`src/rtl/cpu_branch_predictor.sv`:
```
// cpu_branch_predictor
//
// Fetch-stage branch target buffer. Each entry holds a direction counter.
// Lookup is purely combinational from the registered table. Execute trains
// the table through the update port, and the new contents become visible
// on the following edge. There is no bypass from upd_* to the lookup outputs.
//
// Configuration macro: CPU_BP_HYSTERESIS_EN
//   defined   - each entry has a 2-bit saturating direction counter
//   undefined - each entry keeps 1 bit, the last resolved outcome
//
// Ports
//   clk, rst        clock; synchronous active-high reset (clears valid bits)
//   flush           invalidate every entry on the next edge; drops the update
//   lookup_pc       fetch PC to look up
//   pred_taken      predicted redirect for lookup_pc
//   target_hit      valid entry whose tag matches lookup_pc
//   target_addr     stored target on a hit, else 0
//   upd_valid       resolved control-flow instruction this cycle
//   upd_pc          PC of the resolved instruction
//   upd_is_jump     JAL/JALR; takes priority over upd_is_branch
//   upd_is_branch   conditional branch
//   upd_taken       resolved branch direction; ignored for jumps
//   upd_target      resolved target address

module cpu_branch_predictor #(
    parameter int unsigned XLEN    = 32,
    parameter int unsigned ENTRIES = 16
) (
    input  logic            clk,
    input  logic            rst,
    input  logic            flush,
    input  logic [XLEN-1:0] lookup_pc,
    output logic            pred_taken,
    output logic            target_hit,
    output logic [XLEN-1:0] target_addr,
    input  logic            upd_valid,
    input  logic [XLEN-1:0] upd_pc,
    input  logic            upd_is_jump,
    input  logic            upd_is_branch,
    input  logic            upd_taken,
    input  logic [XLEN-1:0] upd_target
);

    localparam int unsigned IDX  = $clog2(ENTRIES);
    localparam int unsigned TagW = XLEN - IDX - 2;

`ifdef CPU_BP_HYSTERESIS_EN
    localparam int unsigned  CtrW     = 2;
    localparam logic [1:0]   CtrMax   = 2'b11;
    localparam logic [1:0]   CtrAlloc = 2'b10;
`else
    localparam int unsigned  CtrW     = 1;
    localparam logic [0:0]   CtrMax   = 1'b1;
    localparam logic [0:0]   CtrAlloc = 1'b1;
`endif

    // Table storage. Only the valid bits are reset.
    logic [ENTRIES-1:0] valid_q;
    logic [TagW-1:0]    tag_q     [ENTRIES];
    logic [XLEN-1:0]    target_q  [ENTRIES];
    logic               is_jump_q [ENTRIES];
    logic [CtrW-1:0]    ctr_q     [ENTRIES];

    // PC bits [1:0] carry no information for the index or the tag.
    logic unused_pc_lsbs;
    assign unused_pc_lsbs = ^{lookup_pc[1:0], upd_pc[1:0]};

    // ------------------------------------------------------------------
    // Lookup
    // ------------------------------------------------------------------
    logic [IDX-1:0]  lk_idx;
    logic [TagW-1:0] lk_tag;

    always_comb begin
        lk_idx      = lookup_pc[IDX+1:2];
        lk_tag      = lookup_pc[XLEN-1:IDX+2];
        target_hit  = valid_q[lk_idx] && (tag_q[lk_idx] == lk_tag);
        pred_taken  = target_hit && (is_jump_q[lk_idx] || ctr_q[lk_idx][CtrW-1]);
        target_addr = target_hit ? target_q[lk_idx] : '0;
    end

    // ------------------------------------------------------------------
    // Update decode
    // ------------------------------------------------------------------
    logic [IDX-1:0]  upd_idx;
    logic [TagW-1:0] upd_tag;
    logic            upd_hit;
    logic            upd_ctrl;
    logic            wr_en;
    logic            alloc;
    logic [CtrW-1:0] ctr_cur;
    logic [CtrW-1:0] ctr_d;

    always_comb begin
        upd_idx  = upd_pc[IDX+1:2];
        upd_tag  = upd_pc[XLEN-1:IDX+2];
        upd_hit  = valid_q[upd_idx] && (tag_q[upd_idx] == upd_tag);
        upd_ctrl = upd_valid && (upd_is_jump || upd_is_branch);
        // A miss allocates for jumps and taken branches only.
        alloc    = !upd_hit && (upd_is_jump || upd_taken);
        // Reset and flush both drop any update in the same cycle.
        wr_en    = upd_ctrl && !flush && !rst && (upd_hit || alloc);
        ctr_cur  = ctr_q[upd_idx];
        ctr_d    = ctr_cur;

        if (upd_is_jump) begin
            ctr_d = CtrMax;
        end else if (!upd_hit) begin
            ctr_d = CtrAlloc;
        end else begin
`ifdef CPU_BP_HYSTERESIS_EN
            if (upd_taken) begin
                ctr_d = (ctr_cur == 2'b11) ? ctr_cur : ctr_cur + 2'd1;
            end else begin
                ctr_d = (ctr_cur == 2'b00) ? ctr_cur : ctr_cur - 2'd1;
            end
`else
            ctr_d = upd_taken;
`endif
        end
    end

    // ------------------------------------------------------------------
    // State
    // ------------------------------------------------------------------
    always_ff @(posedge clk) begin
        if (rst || flush) begin
            valid_q <= '0;
        end else if (wr_en) begin
            valid_q[upd_idx] <= 1'b1;
        end
    end

    always_ff @(posedge clk) begin
        if (wr_en) begin
            target_q[upd_idx] <= upd_target;
            ctr_q[upd_idx]    <= ctr_d;
            // A hit keeps the entry's tag and type; only allocation replaces them.
            if (!upd_hit) begin
                tag_q[upd_idx]     <= upd_tag;
                is_jump_q[upd_idx] <= upd_is_jump;
            end
        end
    end

endmodule

```
`config.mk`:
```
export PLATFORM = asap7
export DESIGN_NAME = cpu_branch_predictor
export DESIGN_NICKNAME = d
export VERILOG_FILES = /design/src/rtl/cpu_branch_predictor.sv
export SDC_FILE = /design/constraint.sdc
export NUM_CORES = 1
export LEC_CHECK = 0
export BUFFER_PORTS_ARGS = -buffer_cell BUFx4_ASAP7_75t_R
export CORE_MARGIN = 0.5
export CORE_UTILIZATION = 50
export CORNER = TC
export CTS_CLUSTER_SIZE = 25
export DETAILED_ROUTE_END_ITERATION = 8
export GPL_ROUTABILITY_DRIVEN = 0
export PLACE_DENSITY_LB_ADDON = 0.3
export SYNTH_ARGS = -nofsm -noshare
export SYNTH_HDL_FRONTEND = slang
export SYNTH_SLANG_ARGS = --single-unit
```
`constraint.sdc`:
```
# times in ps, capacitances in fF
create_clock -name clk -period 630 [get_ports clk]
set_input_delay 31.5 -clock clk [delete_from_list [all_inputs] [get_ports clk]]
set_output_delay 31.5 -clock clk [all_outputs]
set_load 2 [all_outputs]
```
# ---- Word level (Yosys, flattened, before mapping)
# Memories as Yosys holds them, arrays and structs flattened.
# Cells that the tools add are included.
dict set report word_totals {
  output_inout_bits 34
  ram_bits 960
  latchBits 0
  elab_cells 42
  romBits 0
  ff_bits 16
  in_bits 103
  mem_count 4
}
dict set report op_classes {
  mux 14
  div_mod_pow 0
  eq_ne 2
  reduce_logical 17
  order_cmp 3
  n_shift 0
  bitwise 1
  mul 0
  add_sub_neg 0
}
# memory depth width read_ports rd_clocked_by_memory_dff write_ports line_no
set memory_table {}
lappend memory_table {target_q 16 32 1 0 1 61} ;# logic [XLEN-1:0] target_q [ENTRIES];
lappend memory_table {tag_q 16 26 2 0 1 60} ;# logic [TagW-1:0] tag_q [ENTRIES];
lappend memory_table {ctr_q 16 1 1 0 1 63} ;# logic [CtrW-1:0] ctr_q [ENTRIES];
lappend memory_table {is_jump_q 16 1 1 0 1 62} ;# logic is_jump_q [ENTRIES];
# operator n
set op_table {}
lappend op_table {{== test 26 bit} 2}
lappend op_table {{2-to-1 mux 32 bit} 1}
lappend op_table {{OR 16 bit} 1}
lappend op_table {{< comparator 4 x 5 -> 1 bit, second input constant} 2}
lappend op_table {{2-to-1 mux 1 bit} 10}
lappend op_table {{logical AND 1 bit} 9}
lappend op_table {{binary-select mux 1 bit (select 4 bit)} 2}
lappend op_table {{logical OR 1 bit} 5}
lappend op_table {{demux 1 bit (select 4 bit)} 1}
lappend op_table {{greater-or-equal comparator 4 x 1 -> 1 bit, second input constant} 1}
lappend op_table {{logical NOT 1 bit} 3}

# ---- Logic depth before layout (Yosys ltp)
dict set report logic_depth {
  ltp_word 9
  ltp_mapped 19
  ltp_nobuf 11
}

# ---- Least setup slack after synthesis
# OpenSTA, ideal clock, no wires.
dict set report synth_path {
  kind {in2reg}
  from {input upd_pc[3]}
  to {memory tag_q[14][23] in the netlist's numbering}
  arrival_time_ps 505.0
  required_time_ps 612.0
  path_buffers 8
  cell_stages 18
  slack_ps 107.0
  setup_time_ps 18.0
  path_cell_list {BUFx6f -> BUFx12f -> BUFx3 -> BUFx2 -> OA211x2 -> AOI21x1 -> OAI22x1 -> AOI21x1 -> XNOR2x2 -> OR4x1 -> OR5x1 -> BUFx6f -> BUFx6f -> AO211x2 -> BUFx6f -> BUFx4f -> NAND2x1 -> OA21x2}
}
dict set report synth_between {
  elab_chain_cells 9
  word_cells_on_any_way 12
  cone_classes {eq/ne (1); mux (5); reduce/logical (5); memory (1)}
}
# item line_no
set synth_lines {}
lappend synth_lines {{start, declared} 38} ;# input logic [XLEN-1:0] upd_pc,
lappend synth_lines {{memory read (16 x 26 bit) or binary-select mux 1 bit (select 4 bit) (tied branches)} n/a}
lappend synth_lines {{== test 26 bit or 2-to-1 mux 1 bit (tied branches)} 98} ;# upd_hit = valid_q[upd_idx] && (tag_q[upd_idx] == upd_tag);
lappend synth_lines {{logical AND 1 bit} 98}
lappend synth_lines {{logical NOT 1 bit} n/a}
lappend synth_lines {{logical AND 1 bit} 101} ;# alloc = !upd_hit && (upd_is_jump || upd_taken);
lappend synth_lines {{logical OR 1 bit} 103} ;# wr_en = upd_ctrl && !flush && !rst && (upd_hit || alloc);
lappend synth_lines {{logical AND 1 bit} 103}
lappend synth_lines {{2-to-1 mux 1 bit} 136} ;# if (wr_en) begin
lappend synth_lines {{2-to-1 mux 1 bit (implied by the code)} 141} ;# tag_q[upd_idx] <= upd_tag;
lappend synth_lines {{end, declared} 60}
# Several ways; a longest one is shown, not always the timed one. The select of a mux whose other input is x is not followed.

==> metrics <==
status=finished with violations; violated checks=negative setup slack; Place WS=23.96 ps; Cell variety after synth=44; PnR worst setup slack=-2.426 ps; total number of vias=57970; Worst R2R Path Depth=14; P&R area growth vs syn=5.125%; die area=1646 sq um; Cells on Worst Hold Path=4; Max-Cap Viols=0; Arrival @ worst endpoint=601 ps; detailed-placement wirelength estimate=12.55 mm; Non-Filler Instances=6852; # IOs=137; clock sink total=976; Rows=146; design area=823.3 sq um; Mapped Area=783.2 sq um; final worst path period share=100.4%; CP endpoint kind=output port; Nets=6549; clock skew=20.99 ps; Reg2Reg Capture Point=target_q[12][9]; worst-case hold slack=6.695 ps; commonest non-fill, non-tap cell in the layout=NAND2x1; clock tree from TritonCTS=built; main flop type after synthesis=DFFHQNx1; post-route ant nets=0; footprint of the multi-input gates=425.6 sq um; Filler Cell Count=7836; flop-to-flop setup slack=51 ps; Seq. cell area=284.6 sq um; chip width=40.58 microns; Hold Path Class=in2reg; # H-tree levels=2; DRT Pass-1 Iters=4; share of post-route cells with drive strength above 1=33.87%; YS warnings=1; Async S/R FF share, synth=0%; Post-DP Area=784.1 sq um; DIE HEIGHT=40.58 microns; RR Startpoint=tag_q[0][24]; Lkg Pwr=766.4 nW; Initial Utilization=50.26%; Routed WL=19.59 mm; fmax=1581 MHz; vias in the first global route=49000; Hold Fails Final Rpt=0; total grt overflow=0; antenna cells=0; Mapped Nets=6553; register bit total from synthesis=976; Max VDD drop=2650 uV; Critical Path Start Type=flip-flop; first-pass GRT wire length=28.59 mm; DRT iter0 DRCs=1482; largest net degree at the start of global routing=113; clock transition at the registers of the reported paths=18 ps; Clock Tree Buf Depth=3; Avg Inst Size Synth=0.1214 sq um; crit-path max FO=5; wire length per cell=2.858 microns; Hold Path Sink=tag_q[5][13]; Req. time, crit path=599 ps; placed cells=6569; pwr/cell area=5810 nW/um^2; unrepaired setup endpoints after global routing=yes; most frequent cells in the layout=NAND2x1, DFFHQNx1, OA21x2; vias per cell=8.460; setup TNS=-8.303 ps; Final min period=632.4 ps; critical path class=reg2out; PortBufs=132; final setup fails=5; relative slew slack=17.61%; Hold Startpoint=upd_pc[19]; Least-Margin Pin Slew=263.6 ps; Synth Instances=6450; DRC viols=0; CTS Buf Count=53; clock latency on the worst-skew pair=117 ps; Tot Pwr=4.784 mW; register area share after synthesis=36.34%; clk root buf=BUFx8; Core Region=1558 sq um; Total GRT Usage=13.80%; fin. max-slew vios=0; fin util=52.84%
-- layout make-up --
class	count	share of cell area, %
timing repair buffer	544	6.756
multi-input combinational	4362	51.70
clock buffer	81	2.665
sequential	976	34.57
inverter	509	2.727
clock inverter	14	0.2887
tap	366	1.296
-- logic make-up after synthesis --
family          count (synthesis)  share of synthesized area (%)
simple gates                 2377                          26.87
flops                         976                          36.34
compound gates               1945                          26.63
xor+xnor                       40                         0.8191
buf+inv                      1112                          9.338
-- worst max-delay path by stage --
stage	cells past startpoint	startpoint	endpoint	slack, ps
after floorplan	18	upd_pc[3]	tag_q[14][23]	107
after global placement	13	lookup_pc[3]	target_addr[13]	24
after global routing	14	tag_q[9][25]	target_addr[14]	-21
after CTS	14	tag_q[9][25]	target_addr[1]	-8
final	14	tag_q[9][25]	target_addr[14]	-2
after detailed placement	13	lookup_pc[3]	target_addr[13]	24
-- per-layer routing --
layer  track usage, %  vias to the layer above  routed length, microns
M1                  -                    21668                       -
M2              33.10                    32230                    7180
M3              28.85                     3747                    9648
M4              2.457                      323                    2222
M5              2.485                        2                     534
M6                  0                        0                       0
M7                  0                        -                       0
-- cell usage after synthesis (10+ instances only) --
| cell type | count | share of area (%) |
|---|---|---|
| OR4x1 | 52 | 0.68 |
| AND4x1 | 25 | 0.33 |
| AOI21x1 | 34 | 0.51 |
| AND2x2 | 39 | 0.44 |
| BUFx2 | 416 | 3.9 |
| XOR2x2 | 15 | 0.31 |
| OAI21x1 | 49 | 0.73 |
| NOR2x1 | 341 | 3.8 |
| INVx1 | 506 | 2.8 |
| AND3x1 | 154 | 1.7 |
| OR3x1 | 295 | 3.3 |
| AO21x1 | 350 | 3.9 |
| BUFx4f | 13 | 0.19 |
| OR5x1 | 10 | 0.15 |
| XNOR2x2 | 25 | 0.51 |
| AO21x2 | 10 | 0.13 |
| AO221x1 | 15 | 0.28 |
| OA21x2 | 800 | 10 |
| AND5x1 | 11 | 0.16 |
| BUFx6f | 61 | 1.1 |
| OR2x2 | 20 | 0.22 |
| NAND2x1 | 1419 | 16 |
| AO32x1 | 27 | 0.40 |
| BUFx3 | 112 | 1.3 |
| DFFHQNx1 | 976 | 36 |
| OA211x2 | 600 | 8.9 |
| OAI22x1 | 11 | 0.20 |
-- state kept, by name, summed over array words and instances (netlist names) --
signal,cells
target_q,512
tag_q,416
ctr_q,16
valid_q,16
is_jump_q,16
-- report_power, final --
| part | leakage (nW) | internal (mW) | switching (mW) | total (mW) |
|---|---|---|---|---|
| clock network | 36.5 | 0.753 | 0.684 | 1.44 |
| logic | 517 | 0.566 | 0.447 | 1.01 |
| registers | 213 | 2.16 | 0.176 | 2.33 |
-- repair_timing --
action                                 in CTS  in global routing
hold buffers                              170                  0
endpoints found under the hold margin     951                  0
pin swaps                                   4                  1
resized for setup                          18                 16
setup endpoints to repair                  34                 33
setup buffers                              15                  0
gates cloned                                3                  0
-- worst max-delay path: stages, from the launching register on --
cell and delay, ps:
DFFHQNx1 58, NAND2x1 11, OA211x2 39, OR3x1 30, OA211x2 36, AO21x1 26
XOR2x2 27, OR4x1 33, OR5x1 41, OR5x1 49, NOR2x2 22, BUFx6f 27
BUFx4f 26, OA21x2 25, BUFx4 26
Power figures use the tool's default switching activity.
